### config.mk
export PLATFORM = ihp-sg13g2
export DESIGN_NAME = input_buff_ctrl_flat
export DESIGN_NICKNAME = d
export VERILOG_FILES = /design/src/rtl/input_buff_ctrl_if.sv /design/src/rtl/input_buff_ctrl.sv /design/src/flat_wrapper.sv
export SDC_FILE = /design/constraint.sdc
export NUM_CORES = 1
export LEC_CHECK = 0
export ABC_CLOCK_PERIOD_IN_PS = 2400
export BUFFER_PORTS_ARGS = -buffer_cell sg13g2_buf_2
export CORE_MARGIN = 25
export CORE_UTILIZATION = 50
export CTS_CLUSTER_SIZE = 7
export DETAILED_ROUTE_END_ITERATION = 7
export GPL_ROUTABILITY_DRIVEN = 0
export GPL_TIMING_DRIVEN = 0
export PLACE_DENSITY = 0.74
export SLEW_MARGIN = 20
export SYNTH_ARGS = -nofsm -noshare
export SYNTH_HDL_FRONTEND = slang
export SYNTH_SLANG_ARGS = --single-unit
### constraint.sdc
create_clock -name i_clk -period 2.4 [get_ports i_clk]
set_input_delay 0.24 -clock i_clk [delete_from_list [all_inputs] [get_ports i_clk]]
set_output_delay 0.24 -clock i_clk [all_outputs]
set_load 0.05 [all_outputs]
### src/rtl/input_buff_ctrl_if.sv
// Handshake/control bundle between the input-buffer sequencer and its host/consumer.
// Signal prefixes are from the sequencer's point of view (i_ = into it, o_ = out of it).
interface input_buff_ctrl_if #(
    parameter int NDATA = 128
) ();
    localparam int NDATA_LOG = $clog2(NDATA);

    logic                 i_start;
    logic                 i_abort;
    logic                 i_contMode;
    logic                 i_ack;
    logic [NDATA_LOG-1:0] o_cntOut;
    logic                 o_bufEna;
    logic                 o_dataValid;
    logic                 o_busy;
    logic [15:0]          o_frameCnt;
    logic                 o_timeoutErr;

    modport master (
        output i_start, i_abort, i_contMode, i_ack,
        input  o_cntOut, o_bufEna, o_dataValid, o_busy, o_frameCnt, o_timeoutErr
    );

    modport slave (
        input  i_start, i_abort, i_contMode, i_ack,
        output o_cntOut, o_bufEna, o_dataValid, o_busy, o_frameCnt, o_timeoutErr
    );
endinterface

### src/rtl/input_buff_ctrl.sv
// Sequencer for the 4-channel input buffer: prime, capture one NDATA frame, freeze, hand off.
// Define INBUF_CTRL_WDOG_EN to add the DONE-state ack watchdog (sticky timeoutErr, frame dropped).
module input_buff_ctrl #(
    parameter int NDATA       = 128,
    parameter int PRIME_CYC   = 2,
    parameter int ACK_TIMEOUT = 1024
) (
    input  logic            i_clk,
    input  logic            i_rst,
    input_buff_ctrl_if.slave bus
);
    localparam int                   NDATA_LOG  = $clog2(NDATA);
    localparam logic [NDATA_LOG-1:0] LAST_IDX   = NDATA_LOG'(NDATA - 1);
    localparam logic [3:0]           PRIME_LAST = 4'(PRIME_CYC - 1);

    if (NDATA < 4 || (NDATA & (NDATA - 1)) != 0 || PRIME_CYC < 1 || PRIME_CYC > 15
        || ACK_TIMEOUT < 1) begin : g_param_check
        $error("input_buff_ctrl: illegal parameter combination");
    end

    typedef enum logic [1:0] {
        S_IDLE    = 2'd0,
        S_PRIME   = 2'd1,
        S_CAPTURE = 2'd2,
        S_DONE    = 2'd3
    } state_t;

    state_t               r_state;
    state_t               w_state_nxt;
    logic [3:0]           r_prime_cnt;
    logic [3:0]           w_prime_nxt;
    logic [NDATA_LOG-1:0] r_cnt;
    logic [NDATA_LOG-1:0] w_cnt_nxt;
    logic [15:0]          r_frame_cnt;
    logic [15:0]          w_frame_nxt;
    logic                 r_bufEna;
    logic                 r_dataValid;
    logic                 r_busy;
    logic                 r_timeoutErr;
    logic                 w_bufEna_nxt;
    logic                 w_dataValid_nxt;
    logic                 w_busy_nxt;
    logic                 w_timeoutErr_nxt;
    logic                 w_ack_done;
    logic                 w_timeout;

`ifdef INBUF_CTRL_WDOG_EN
    localparam int WAIT_W = ($clog2(ACK_TIMEOUT + 1) > 11) ? $clog2(ACK_TIMEOUT + 1) : 11;

    logic [WAIT_W-1:0] r_wait;
    logic [WAIT_W-1:0] w_wait_nxt;

    // Counter reads 0 on the first DONE cycle; an ack in the expiry cycle still completes normally.
    always_comb begin
        w_wait_nxt = '0;
        w_timeout  = 1'b0;
        if (r_state == S_DONE) begin
            w_wait_nxt = r_wait + 1'b1;
            w_timeout  = !bus.i_ack && (r_wait == WAIT_W'(ACK_TIMEOUT - 1));
        end
    end

    always_ff @(posedge i_clk) begin
        if (i_rst) begin
            r_wait <= '0;
        end else begin
            r_wait <= w_wait_nxt;
        end
    end
`else
    assign w_timeout = 1'b0;
`endif

    // State and registered outputs
    always_ff @(posedge i_clk) begin
        if (i_rst) begin
            r_state      <= S_IDLE;
            r_prime_cnt  <= '0;
            r_cnt        <= '0;
            r_frame_cnt  <= '0;
            r_bufEna     <= 1'b1;
            r_dataValid  <= 1'b0;
            r_busy       <= 1'b0;
            r_timeoutErr <= 1'b0;
        end else begin
            r_state      <= w_state_nxt;
            r_prime_cnt  <= w_prime_nxt;
            r_cnt        <= w_cnt_nxt;
            r_frame_cnt  <= w_frame_nxt;
            r_bufEna     <= w_bufEna_nxt;
            r_dataValid  <= w_dataValid_nxt;
            r_busy       <= w_busy_nxt;
            r_timeoutErr <= w_timeoutErr_nxt;
        end
    end

    // Next state; abort outranks every other transition
    always_comb begin
        w_state_nxt = r_state;
        w_prime_nxt = '0;
        w_ack_done  = 1'b0;
        if (bus.i_abort) begin
            w_state_nxt = S_IDLE;
        end else begin
            unique case (r_state)
                S_IDLE: begin
                    if (bus.i_start) begin
                        w_state_nxt = S_PRIME;
                    end
                end
                S_PRIME: begin
                    if (r_prime_cnt == PRIME_LAST) begin
                        w_state_nxt = S_CAPTURE;
                    end else begin
                        w_prime_nxt = r_prime_cnt + 4'd1;
                    end
                end
                S_CAPTURE: begin
                    if (r_cnt == LAST_IDX) begin
                        w_state_nxt = S_DONE;
                    end
                end
                S_DONE: begin
                    if (bus.i_ack) begin
                        w_ack_done  = 1'b1;
                        w_state_nxt = bus.i_contMode ? S_PRIME : S_IDLE;
                    end else if (w_timeout) begin
                        w_state_nxt = S_IDLE;
                    end
                end
                default: w_state_nxt = S_IDLE;
            endcase
        end
    end

    // Output values for the state being entered
    always_comb begin
        w_cnt_nxt = '0;
        if (r_state == S_CAPTURE && w_state_nxt == S_CAPTURE) begin
            w_cnt_nxt = r_cnt + 1'b1;
        end else if (w_state_nxt == S_DONE) begin
            w_cnt_nxt = r_cnt;
        end
        w_bufEna_nxt     = !(w_state_nxt == S_PRIME || w_state_nxt == S_CAPTURE);
        w_dataValid_nxt  = (w_state_nxt == S_DONE);
        w_busy_nxt       = (w_state_nxt != S_IDLE);
        w_frame_nxt      = r_frame_cnt + 16'(w_ack_done);
        w_timeoutErr_nxt = r_timeoutErr | (w_timeout & !bus.i_abort);
    end

    assign bus.o_cntOut     = r_cnt;
    assign bus.o_bufEna     = r_bufEna;
    assign bus.o_dataValid  = r_dataValid;
    assign bus.o_busy       = r_busy;
    assign bus.o_frameCnt   = r_frame_cnt;
    assign bus.o_timeoutErr = r_timeoutErr;
endmodule

### src/flat_wrapper.sv
// flat-port wrapper written by rule: the top's interface ports become plain ports
module input_buff_ctrl_flat 
#(
    parameter int NDATA       = 128,
    parameter int PRIME_CYC   = 2,
    parameter int ACK_TIMEOUT = 1024
)
  (i_clk, i_rst, bus_i_start, bus_i_abort, bus_i_contMode, bus_i_ack, bus_o_cntOut, bus_o_bufEna, bus_o_dataValid, bus_o_busy, bus_o_frameCnt, bus_o_timeoutErr);
  input_buff_ctrl_if #(.NDATA(NDATA)) bus_i ();
  input  logic i_clk;
  input  logic i_rst;
  input wire logic [$bits(bus_i.i_start)-1:0] bus_i_start;
  input wire logic [$bits(bus_i.i_abort)-1:0] bus_i_abort;
  input wire logic [$bits(bus_i.i_contMode)-1:0] bus_i_contMode;
  input wire logic [$bits(bus_i.i_ack)-1:0] bus_i_ack;
  output wire logic [$bits(bus_i.o_cntOut)-1:0] bus_o_cntOut;
  output wire logic [$bits(bus_i.o_bufEna)-1:0] bus_o_bufEna;
  output wire logic [$bits(bus_i.o_dataValid)-1:0] bus_o_dataValid;
  output wire logic [$bits(bus_i.o_busy)-1:0] bus_o_busy;
  output wire logic [$bits(bus_i.o_frameCnt)-1:0] bus_o_frameCnt;
  output wire logic [$bits(bus_i.o_timeoutErr)-1:0] bus_o_timeoutErr;
  assign bus_i.i_start = bus_i_start;
  assign bus_i.i_abort = bus_i_abort;
  assign bus_i.i_contMode = bus_i_contMode;
  assign bus_i.i_ack = bus_i_ack;
  assign bus_o_cntOut = bus_i.o_cntOut;
  assign bus_o_bufEna = bus_i.o_bufEna;
  assign bus_o_dataValid = bus_i.o_dataValid;
  assign bus_o_busy = bus_i.o_busy;
  assign bus_o_frameCnt = bus_i.o_frameCnt;
  assign bus_o_timeoutErr = bus_i.o_timeoutErr;
  input_buff_ctrl #(.NDATA(NDATA), .PRIME_CYC(PRIME_CYC), .ACK_TIMEOUT(ACK_TIMEOUT)) u_core (.i_clk(i_clk), .i_rst(i_rst), .bus(bus_i));
endmodule
==> load_flow_metrics.sql, run 1 <==
INSERT INTO impl_metrics (metric_group, metric, value, unit) VALUES
('routing', 'wl_per_cell', '21.05', 'um'),
('synthesis', 'post_synth_inst_count', '175', ''),
('routing', 'dr_wl_metal4', '142', 'um'),
('finish', 'flow.area_growth_from_synthesis', '22.15', '%'),
('routing', 'drc', '0', ''),
('clock_tree', 'hold_buffers', '0', ''),
('place', 'dpl.hpwl', '4139', 'um'),
('timing', 'drv_fanout', '0', ''),
('finish', 'final_net_count', '258', ''),
('pwr', 'netSwitchingFraction', '13.89', '%'),
('global_route', 'antenna_found_initial', '0', ''),
('routing', 'finalWirelength', '5262', 'um'),
('timing', 'finalClockSkew', '0.003771', 'ns'),
('clock_tree', 'numCtsBuffers', '9', ''),
('hold_path', 'worst_hold_startpoint', 'i_rst', ''),
('pwr', 'p_int', '0.0008671', 'W'),
('pwr', 'power.sequential.fraction', '71.8', '%'),
('timing', 'hold_viol_final', '0', ''),
('critical_path', 'setup.worst_path.class', 'reg2reg', ''),
('routing', 'top_layer_used', 'Metal4', ''),
('hold_path', 'hold_path_depth', '2', ''),
('critical_path', 'critical_path_buf_inv_count', '2', ''),
('pwr', 'ir_worst_vdd', '2157', 'uV'),
('die', 'start_util', '51.63', '%'),
('global_route', 'grt_max_degree', '9', ''),
('critical_path', 'worstReg2RegStart', 'u_core.r_state[1]$_SDFF_PP0_', ''),
('hold_path', 'hold_removal_path_class', 'in2reg', ''),
('die', 'site_row_count', '20', ''),
('routing', 'vias_per_cell', '5.276', ''),
('clock_tree', 'cts_tree', 'built', ''),
('clock_tree', 'clock_sink_count', '32', ''),
('pwr', 'power_frac_comb', '2.8', '%'),
('clock_tree', 'cts_setup_buffers', '0', ''),
('timing', 'slew_violations', '0', ''),
('global_route', 'vias_in_the_first_global_route', '1310', ''),
('critical_path', 'cell_chain_critical_path', 'and2_1 -> nand4_1 -> buf_4 -> buf_1 -> nor4_2 -> xnor2_1 -> nor2_1', ''),
('outcome', 'result_of_the_run', 'finished, final reports clean', ''),
('clock_tree', 'clockRootBuffer', 'buf_4', ''),
('critical_path', 'critPathTopFamily', 'simple AND/OR/NAND/NOR gates', ''),
('timing', 'fin_hold_ws', '0.1623', 'ns'),
('synthesis', 'synth.yosys.seq_area_share', '52.30', '%'),
('timing', 'min_period_over_period', '61.58', '%'),
('die', 'top_level_ports', '33', ''),
('routing', 'drt-metal2-wl', '2987', 'um'),
('critical_path', 'reg2reg_to', 'u_core.bus.o_frameCnt[15]$_SDFF_PP0_', ''),
('global_route', 'overflow', '0', ''),
('pwr', 'switching_power', '0.0001399', 'W'),
('clock_tree', 'cts_repair_resized_insts', '0', ''),
('die', 'die_h', '127.4', 'um'),
('finish', 'final_layout_size_suffix_gt1_share', '18.40', '%'),
('die', 'chipWidth', '127.4', 'um'),
('routing', 'antenna_violating_nets_post_route', '0', ''),
('routing', 'firstDrtPassIters', '4', ''),
('critical_path', 'setup.worst_path.start_class', 'flop', ''),
('critical_path', 'critical_path.max_fanout', '8', ''),
('pwr', 'power.density_cell_area', '275.1', 'mW/mm^2'),
('pwr', 'cellLeakagePower', '148.6', 'nW'),
('critical_path', 'worst_ep_required_time', '2.50', 'ns'),
('timing', 'timing.final.crit_period', '1.478', 'ns'),
('timing', 'rsz0062_at_grt', 'no', ''),
('timing', 'slew_headroom', '81.63', '%'),
('timing', 'max_freq', '0.6766', 'GHz'),
('critical_path', 'worst_r2r_path_depth', '7', ''),
('routing', 'detailroute.via_count', '1319', ''),
('clock_tree', 'cts-root-to-sink-buffers', '2', ''),
('finish', 'postLayoutCoreUtil', '63.06', '%'),
('pwr', 'clock_power_share', '25.3', '%'),
('synthesis', 'mappedNetlistArea', '0.002997', 'sq mm'),
('timing', 'postLayoutSetupSlackWorst', '0.9220', 'ns'),
('timing', 'worst_slew_pin_slew', '0.4605', 'ns'),
('routing', 'wl_metal3', '2132', 'um');
## worst reg2reg max path, stage delays in order, from the launching register on
cell	delay (ns)
dfrbpq_1	0.24
and2_1	0.14
nand4_1	0.30
buf_4	0.17
buf_1	0.17
nor4_2	0.19
xnor2_1	0.12
nor2_1	0.04
## kinds of logic (layout without fill, tap and decap cells)
logic type	after synthesis	in the layout	synth area share, %
other cells	2	33	0.4843
compound gates	17	17	5.448
simple gates	88	88	28.15
mux	1	1	0.6053
flops	32	32	52.30
buf+inv	15	59	3.329
xor+xnor	20	20	9.685
## through the flow
step	instance area [sq um]	power, W	instances
after floorplan	3222	0.0007507	206
after global placement	3495	0.0007576	236
after detailed placement	3531	0.0007588	241
after CTS	3661	0.001013	250
after global routing	3661	0.001042	250
final	3661	0.001007	250
## state kept, by name, summed over array words and instances (netlist names)
signal	cells
u_core.r_prime_cnt	4
u_core.r_state	2
u_core.bus.o_busy	1
u_core.bus.o_bufEna	1
u_core.bus.o_frameCnt	16
u_core.bus.o_dataValid	1
u_core.bus.o_cntOut	7
## synthesized netlist by cell type (all sizes together), types with 5 or more instances
cell	n	area, sq um
o21ai	6	54.43
buf	6	50.80
inv	9	48.99
nor2	25	181.4
nand3	5	45.36
xor2	5	72.58
nand2	13	94.35
a21oi	9	81.65
nand4	8	87.09
and2	8	72.58
nor4	8	130.6
dfrbpq	32	1568
xnor2	15	217.7
## final cells by class
class                   count  area [sq um]  share of cell area, %
flip-flops and latches     32          1568                  42.81
multi-input cells         126          1315                  35.93
repair buffers             35         308.4                  8.424
tie cells                  33         239.5                  6.541
clock buffers               9         130.6                  3.568
plain buffers               6         50.80                  1.388
inverters                   9         48.99                  1.338
## how the worst max path moves through the flow
stage / start / endpoint / slack [ns] / cells after the start
2_1_floorplan: u_core.bus.o_cntOut[3]$_SDFFE_PP0P_ / u_core.bus.o_cntOut[4]$_SDFFE_PP0P_ / 1.15 / 5
3_3_place_gp: bus_i_ack / u_core.bus.o_frameCnt[7]$_SDFF_PP0_ / 1.02 / 7
3_5_place_dp: bus_i_ack / u_core.bus.o_frameCnt[14]$_SDFF_PP0_ / 0.86 / 8
4_1_cts: u_core.r_state[1]$_SDFF_PP0_ / u_core.bus.o_frameCnt[14]$_SDFF_PP0_ / 0.93 / 7
5_1_grt: u_core.r_state[1]$_SDFF_PP0_ / u_core.bus.o_frameCnt[5]$_SDFF_PP0_ / 0.79 / 7
6_report: u_core.r_state[1]$_SDFF_PP0_ / u_core.bus.o_frameCnt[15]$_SDFF_PP0_ / 0.92 / 7
## power by group through the flow
stage / Clock, W / Sequential, W / Combinational [W]
after floorplan: 0 / 0.000734 / 0.0000169
after global placement: 0 / 0.000731 / 0.0000264
after detailed placement: 0 / 0.000731 / 0.0000275
after CTS: 0.000263 / 0.000723 / 0.0000277
after global routing: 0.000287 / 0.000723 / 0.0000321
final: 0.000255 / 0.000723 / 0.0000286
## placed cells by master, fill, tap and decap left out, types with 6 or more instances in the layout
cell      Yosys  routed
tiehi         1      32
nand4_1       8       8
buf_1         5      10
xnor2_1      15      15
a21oi_1       9       9
and2_1        8       8
buf_4         1      10
nor2_1       25      25
inv_1         9       9
o21ai_1       6       6
buf_2         0      30
nand2_1      13      13
dfrbpq_1     32      32
## routing by layer
layer,track usage (%),vias to the layer above
Metal2,12.16,564
Metal4,0.2328,0
Metal5,0,-
Metal1,-,733
Metal3,7.427,22
Power figures use the tool's default switching activity.
==> run 2: changes to the inputs <==
Settings changed: ABC_AREA set to 1, ABC_CLOCK_PERIOD_IN_PS 2400 to 1500, PLACE_DENSITY 0.74 to 0.76.
Clock period 2.4 ns to 1.5 ns, I/O delays scaled along.
==> load_flow_metrics.sql, run 2 <==
INSERT INTO impl_metrics (metric_group, metric, value, unit) VALUES
('place', 'buffer_ports.inserted', '30', ''),
('global_route', 'grt_max_degree', '9', ''),
('critical_path', 'cp-startpoint', 'u_core.r_state[1]$_SDFF_PP0_', ''),
('synthesis', 'count_of_yosys_warnings_during_synthesis', '1', ''),
('pwr', 'total_chip_power', '0.001678', 'W'),
('timing', 'worst_slew_pin_slew', '0.2059', 'ns'),
('routing', 'wl_per_cell', '19.23', 'um'),
('timing', 'timing.final.crit_period', '1.602', 'ns'),
('timing', 'max_freq', '0.6241', 'GHz'),
('global_route', 'antenna_found_initial', '0', ''),
('timing', 'finalClockSkew', '0.005439', 'ns'),
('clock_tree', 'numCtsBuffers', '9', ''),
('routing', 'finalWirelength', '4903', 'um'),
('die', 'num_tap_cells', '0', ''),
('synthesis', 'yosysTopAreaCell', 'dfrbpq_1', ''),
('synthesis', 'post_synth_inst_count', '164', ''),
('clock_tree', 'clock_sink_count', '32', ''),
('routing', 'drt_iter0_drc', '66', ''),
('routing', 'detailroute.via_count', '1247', ''),
('clock_tree', 'hold_buffers', '0', ''),
('pwr', 'cellLeakagePower', '102.5', 'nW'),
('flow_run', 'max_cap_violations', '0', ''),
('hold_path', 'hold_removal_path_class', 'in2reg', ''),
('outcome', 'result_of_the_run', 'finished, violations left', ''),
('clock_tree', 'cts_tree', 'built', ''),
('outcome', 'failed_checks', 'setup timing', ''),
('synthesis', 'mappedNetlistArea', '0.002640', 'sq mm'),
('clock_tree', 'cts-root-to-sink-buffers', '2', ''),
('timing', 'rsz0062_at_grt', 'yes', ''),
('synthesis', 'ys_top_cells_by_count', 'dfrbpq_1 (32), nor2_1 (31), inv_1 (25)', ''),
('die', 'chipWidth', '122.7', 'um'),
('die', 'fp.dieArea', '0.01505', 'sq mm'),
('global_route', 'vias_in_the_first_global_route', '1281', ''),
('timing', 'slew_violations', '0', ''),
('critical_path', 'critical_path.endpoint_type', 'flop', ''),
('finish', 'finish.cell_count_without_fillers', '255', ''),
('synthesis', 'syn_avg_cell_area', '16.10', 'sq um'),
('routing', 'drc', '0', ''),
('routing', 'firstDrtPassIters', '4', ''),
('timing', 'drv_fanout', '0', ''),
('critical_path', 'setup.worst_path.start_class', 'flop', ''),
('finish', 'flip_flop_count_of_the_largest_register_all_copies_and_words_added', '16', ''),
('critical_path', 'cp_data_arrival_time', '1.70', 'ns'),
('finish', 'final_net_count', '256', ''),
('global_route', 'globalRouteTotalUtil', '4.615', '%'),
('timing', 'hold_viol_final', '0', ''),
('global_route', 'overflow', '0', ''),
('synthesis', 'synth_largest_type_area_fraction', '59.38', '%'),
('die', 'start_util', '53.89', '%'),
('clock_tree', 'clockRootBuffer', 'buf_4', ''),
('critical_path', 'setup.worst_path.class', 'reg2reg', ''),
('critical_path', 'worst_ep_required_time', '1.60', 'ns'),
('synthesis', 'yosys_register_bits', '32', ''),
('synthesis', 'synth.yosys.seq_area_share', '59.38', '%'),
('timing', 'postLayoutSetupSlackWorst', '-0.1024', 'ns'),
('critical_path', 'reg2reg_to', 'u_core.bus.o_frameCnt[14]$_SDFF_PP0_', ''),
('critical_path', 'crit_path_end', 'u_core.bus.o_frameCnt[14]$_SDFF_PP0_', ''),
('synthesis', 'synth_top_cells_by_area', 'dfrbpq_1 (59%), nor2_1 (8.5%), nor3_1 (7.9%), inv_1 (5.2%), nand2_1 (4.1%)', ''),
('die', 'top_level_ports', '33', ''),
('global_route', 'grt_first_pass_wirelength', '7725', 'um'),
('critical_path', 'worst_r2r_path_depth', '11', ''),
('critical_path', 'r2r_slack', '-0.10', 'ns'),
('timing', 'timing.final.setup_violations', '3', ''),
('die', 'site_row_count', '18', ''),
('clock_tree', 'cts.clk_slew.worst_paths', '0.04', 'ns'),
('place', 'place.detailed.instances', '226', ''),
('finish', 'n_antenna_cell', '0', ''),
('finish', 'flow.area_growth_from_synthesis', '32.30', '%'),
('finish', 'final_layout_size_suffix_gt1_share', '25.10', '%'),
('synthesis', 'dominantRegCellSynth', 'dfrbpq_1', ''),
('critical_path', 'critical_path.max_fanout', '4', ''),
('timing', 'min_period_over_period', '106.8', '%'),
('place', 'dpl.hpwl', '3799', 'um'),
('die', 'design.core.area', '0.004899', 'sq mm'),
('timing', 'slew_headroom', '91.79', '%'),
('clock_tree', 'clkLatencyLatePin', '0.22', 'ns'),
('routing', 'antenna_violating_nets_post_route', '0', ''),
('synthesis', 'yosys.cell_count.top_type', 'dfrbpq_1', ''),
('routing', 'vias_per_cell', '4.890', ''),
('die', 'die_h', '122.7', 'um'),
('clock_tree', 'h-tree-depth', '3', ''),
('finish', 'mostFrequentLayoutCell', 'tiehi', ''),
('pwr', 'power.density_cell_area', '480.5', 'mW/mm^2'),
('finish', 'mostFrequentLayoutCells', 'tiehi (32), nor2_1 (30), buf_2 (30)', ''),
('critical_path', 'worstReg2RegStart', 'u_core.r_state[1]$_SDFF_PP0_', ''),
('pwr', 'ir_worst_vdd', '8342', 'uV'),
('hold_path', 'worst_hold_startpoint', 'i_rst', ''),
('synthesis', 'synth.lib_cells_used.distinct', '22', '');
-- run 2: cell types whose count changed in the layout (fill, tap and decap cells not counted), sizes merged, moves of 5 or more --
| cell | delta |
|---|---|
| buf | +13 |
| inv | +16 |
| nor2 | +6 |
| nor4 | -7 |
| and2 | -6 |
| nand4 | -5 |
| nor3 | +24 |
| xnor2 | -15 |
-- run 2: logic make-up (layout without fill, tap and decap cells) --
kind of cell              count (synthesis)  count (layout)  synth area share, %
DFF                                      32              32                59.38
AOI/OAI and AO/OA                         8               8                2.749
and+or+nand+nor                          93              93                30.79
buffers and inverters                    28              88                5.979
xor gates and xnor gates                  1               1               0.5498
other                                     2              33               0.5498
-- run 2: critical path, cell delays in order (launching register included) --
cell,delay [ns]
dfrbpq_2,0.19
nand2_2,0.06
nor3_2,0.10
nand4_1,0.18
nor3_2,0.12
nand4_1,0.19
nor3_2,0.12
nand3_1,0.13
nor3_2,0.16
buf_1,0.11
o21ai_1,0.06
nor2b_1,0.06
-- run 2: area by class of cell --
type | instances | area [sq um]
buffer | 3 | 21.77
clock buffer | 16 | 181.4
fill | 246 | 1406
inverter | 25 | 139.7
multi-input combinational | 102 | 959.8
sequential | 32 | 1577
tie | 33 | 239.5
timing repair buffer | 44 | 373.8
-- run 2: per-layer routing --
metal / global-route usage [%] / vias up / wire length [um]
Metal1: - / 690 / -
Metal2: 12.44 / 539 / 2867
Metal3: 6.679 / 16 / 1951
Metal4: 0 / 2 / 69
Metal5: 0 / - / 14
-- run 2: report_power, final --
| part | switching [W] | internal (W) |
|---|---|---|
| clock network | 0.000210 | 0.000271 |
| logic | 0.0000313 | 0.00000926 |
| registers | 0.00000109 | 0.00116 |
| total | 0.000242 | 0.00144 |
-- run 2: repair_timing --
action,in CTS,in global routing
gates resized for setup,5,8
pin swaps,10,10
setup buffers,14,4
setup endpoints to repair,11,14
-- run 2: how the worst min path moves through the flow --
stage / cells after the start / end
3_5_place_dp: 1 / u_core.r_prime_cnt[0]$_SDFF_PP0_
4_1_cts: 2 / u_core.bus.o_frameCnt[1]$_SDFF_PP0_
6_report: 2 / u_core.bus.o_frameCnt[1]$_SDFF_PP0_
5_1_grt: 3 / u_core.r_state[1]$_SDFF_PP0_
3_3_place_gp: 1 / u_core.r_prime_cnt[0]$_SDFF_PP0_
2_1_floorplan: 1 / u_core.r_prime_cnt[0]$_SDFF_PP0_
-- run 2: stage by stage --
step           utilization, %  setup WS, ns  cell area, sq um  hold WS [ns]  setup TNS [ns]
2_1_floorplan               -      -0.06460              2874        0.2578        -0.08844
3_3_place_gp            64.22       -0.2635              3146        0.2797         -0.7699
3_5_place_dp            64.37       -0.3684              3153        0.2877          -1.328
4_1_cts                 70.44       -0.1874              3451        0.1757         -0.7579
5_1_grt                 71.30       -0.1745              3493        0.1634         -0.6047
6_report                71.30       -0.1024              3493        0.1769         -0.2351
==> run 3: changes to the inputs <==
Settings changed: SKIP_LAST_GASP set to 1.
==> load_flow_metrics.sql, run 3 (synthesis results as in run 2) <==
INSERT INTO impl_metrics (metric_group, metric, value, unit) VALUES
('outcome', 'result_of_the_run', 'finished, violations left', ''),
('outcome', 'failed_checks', 'setup timing', ''),
('routing', 'wl_per_cell', '19.05', 'um'),
('routing', 'detailroute.via_count', '1261', ''),
('global_route', 'grt_first_pass_wirelength', '7675', 'um'),
('clock_tree', 'cts-root-to-sink-buffers', '2', ''),
('pwr', 'total_chip_power', '0.001678', 'W'),
('pwr', 'cellLeakagePower', '100.7', 'nW'),
('timing', 'drv_fanout', '0', ''),
('die', 'site_row_count', '18', ''),
('die', 'num_tap_cells', '0', ''),
('clock_tree', 'clockRootBuffer', 'buf_4', ''),
('timing', 'hold_viol_final', '0', ''),
('timing', 'postLayoutSetupSlackWorst', '-0.1131', 'ns'),
('routing', 'drt_iter0_drc', '64', ''),
('clock_tree', 'h-tree-depth', '3', ''),
('finish', 'flip_flop_count_of_the_largest_register_all_copies_and_words_added', '16', ''),
('timing', 'max_freq', '0.6199', 'GHz'),
('finish', 'multi_input_area', '970.7', 'sq um'),
('flow_run', 'max_cap_violations', '0', ''),
('finish', 'mostFrequentLayoutCell', 'tiehi', ''),
('critical_path', 'worst_ep_required_time', '1.60', 'ns'),
('die', 'fp.dieArea', '0.01505', 'sq mm'),
('critical_path', 'critical_path.max_fanout', '4', ''),
('place', 'place.detailed.instances', '226', ''),
('timing', 'slew_violations', '0', ''),
('die', 'start_util', '53.89', '%'),
('finish', 'flow.area_growth_from_synthesis', '33.81', '%'),
('finish', 'final_layout_size_suffix_gt1_share', '25.48', '%'),
('routing', 'drc', '0', ''),
('finish', 'n_antenna_cell', '0', ''),
('pwr', 'power.density_cell_area', '475.1', 'mW/mm^2'),
('place', 'buffer_ports.inserted', '30', ''),
('finish', 'finish.cell_count_without_fillers', '259', ''),
('critical_path', 'setup.worst_path.start_class', 'flop', ''),
('routing', 'finalWirelength', '4934', 'um'),
('global_route', 'antenna_found_initial', '0', ''),
('timing', 'min_period_over_period', '107.5', '%'),
('routing', 'vias_per_cell', '4.869', ''),
('die', 'top_level_ports', '33', ''),
('global_route', 'globalRouteTotalUtil', '4.589', '%'),
('timing', 'slew_headroom', '91.78', '%'),
('critical_path', 'critical_path.endpoint_type', 'flop', ''),
('timing', 'timing.final.setup_violations', '4', ''),
('finish', 'postLayoutCoreUtil', '72.11', '%'),
('finish', 'mostFrequentLayoutCells', 'tiehi (32), buf_2 (31), nor2_1 (29)', ''),
('clock_tree', 'numCtsBuffers', '9', ''),
('finish', 'final_net_count', '260', ''),
('routing', 'antenna_violating_nets_post_route', '0', ''),
('routing', 'firstDrtPassIters', '4', ''),
('global_route', 'grt_max_degree', '9', ''),
('die', 'design.core.area', '0.004899', 'sq mm'),
('clock_tree', 'cts.clk_slew.worst_paths', '0.04', 'ns'),
('global_route', 'overflow', '0', ''),
('clock_tree', 'clock_sink_count', '32', ''),
('hold_path', 'hold_removal_path_class', 'in2reg', ''),
('global_route', 'vias_in_the_first_global_route', '1281', ''),
('place', 'dpl.hpwl', '3799', 'um'),
('clock_tree', 'cts_tree', 'built', ''),
('timing', 'finalClockSkew', '0.005454', 'ns'),
('clock_tree', 'clkLatencyLatePin', '0.22', 'ns'),
('critical_path', 'setup.worst_path.class', 'reg2reg', ''),
('pwr', 'ir_worst_vdd', '8342', 'uV'),
('critical_path', 'cp_data_arrival_time', '1.71', 'ns'),
('timing', 'worst_slew_pin_slew', '0.2061', 'ns'),
('finish', 'seq_area', '0.001577', 'sq mm'),
('timing', 'fin_hold_ws', '0.1772', 'ns'),
('timing', 'timing.final.crit_period', '1.613', 'ns'),
('finish', 'n_fill_cell', '240', ''),
('timing', 'rsz0062_at_grt', 'yes', ''),
('place', 'dp_slack', '-0.3684', 'ns'),
('die', 'chipWidth', '122.7', 'um'),
('die', 'die_h', '122.7', 'um');
[run 3: critical path: stages, from the launching register on]
cell and delay (ns):
dfrbpq_2 0.19, nand2_2 0.06, nor3_2 0.10, nand4_1 0.18, nor3_2 0.12, nand4_1 0.19, nor3_2 0.13, nand3_1 0.13
nor3_2 0.16, buf_1 0.11, o21ai_1 0.06, nor2b_1 0.06
[run 3: layer usage]
metal | routed length (um) | share of wire [%] | vias up | GRT usage [%]
Metal1 | - | - | 696 | -
Metal2 | 2879 | 58 | 545 | 12.32
Metal3 | 1969 | 40 | 18 | 6.679
Metal4 | 70 | 1.4 | 2 | 0
Metal5 | 14 | 0.28 | - | 0
[run 3: timing repair]
action                     CTS  global route
pin swaps                   10            11
setup buffers               14             6
resized for setup            3            11
setup endpoints to repair   11            14
hold buffers                 0             0
[run 3: cell type report]
cell class | instances | area share (%)
plain buffers | 3 | 0.6163
clock buffers | 16 | 5.136
inverters | 25 | 3.903
multi-input cells | 102 | 27.48
flip-flops and latches | 32 | 44.63
tie cells | 33 | 6.780
repair buffers | 48 | 11.45
[run 3: metrics by stage]
| stage | setup TNS [ns] | area (sq um) |
|---|---|---|
| floorplan | -0.08844 | 2874 |
| global placement | -0.7699 | 3146 |
| detailed placement | -1.328 | 3153 |
| CTS | -0.7971 | 3447 |
| global route | -0.6543 | 3533 |
| finish | -0.2967 | 3533 |
[run 3: final timing paths]
| kind | start | end | slack (ns) | depth (start not counted) |
|---|---|---|---|---|
| setup / recovery | u_core.r_state[1]$_SDFF_PP0_ | u_core.bus.o_frameCnt[14]$_SDFF_PP0_ | -0.11 | 11 |
| hold / removal | i_rst | u_core.bus.o_frameCnt[1]$_SDFF_PP0_ | 0.18 | 2 |
| setup reg to reg | u_core.r_state[1]$_SDFF_PP0_ | u_core.bus.o_frameCnt[14]$_SDFF_PP0_ | -0.11 | 11 |
| hold reg to reg | u_core.r_prime_cnt[0]$_SDFF_PP0_ | u_core.r_prime_cnt[0]$_SDFF_PP0_ | 0.30 | 1 |
[run 3: where the power goes]
| group | switching [W] | internal [W] |
|---|---|---|
| Clock | 0.000210 | 0.000271 |
| Combinational | 0.0000313 | 0.00000926 |
| Sequential | 0.00000109 | 0.00116 |
| Total | 0.000242 | 0.00144 |
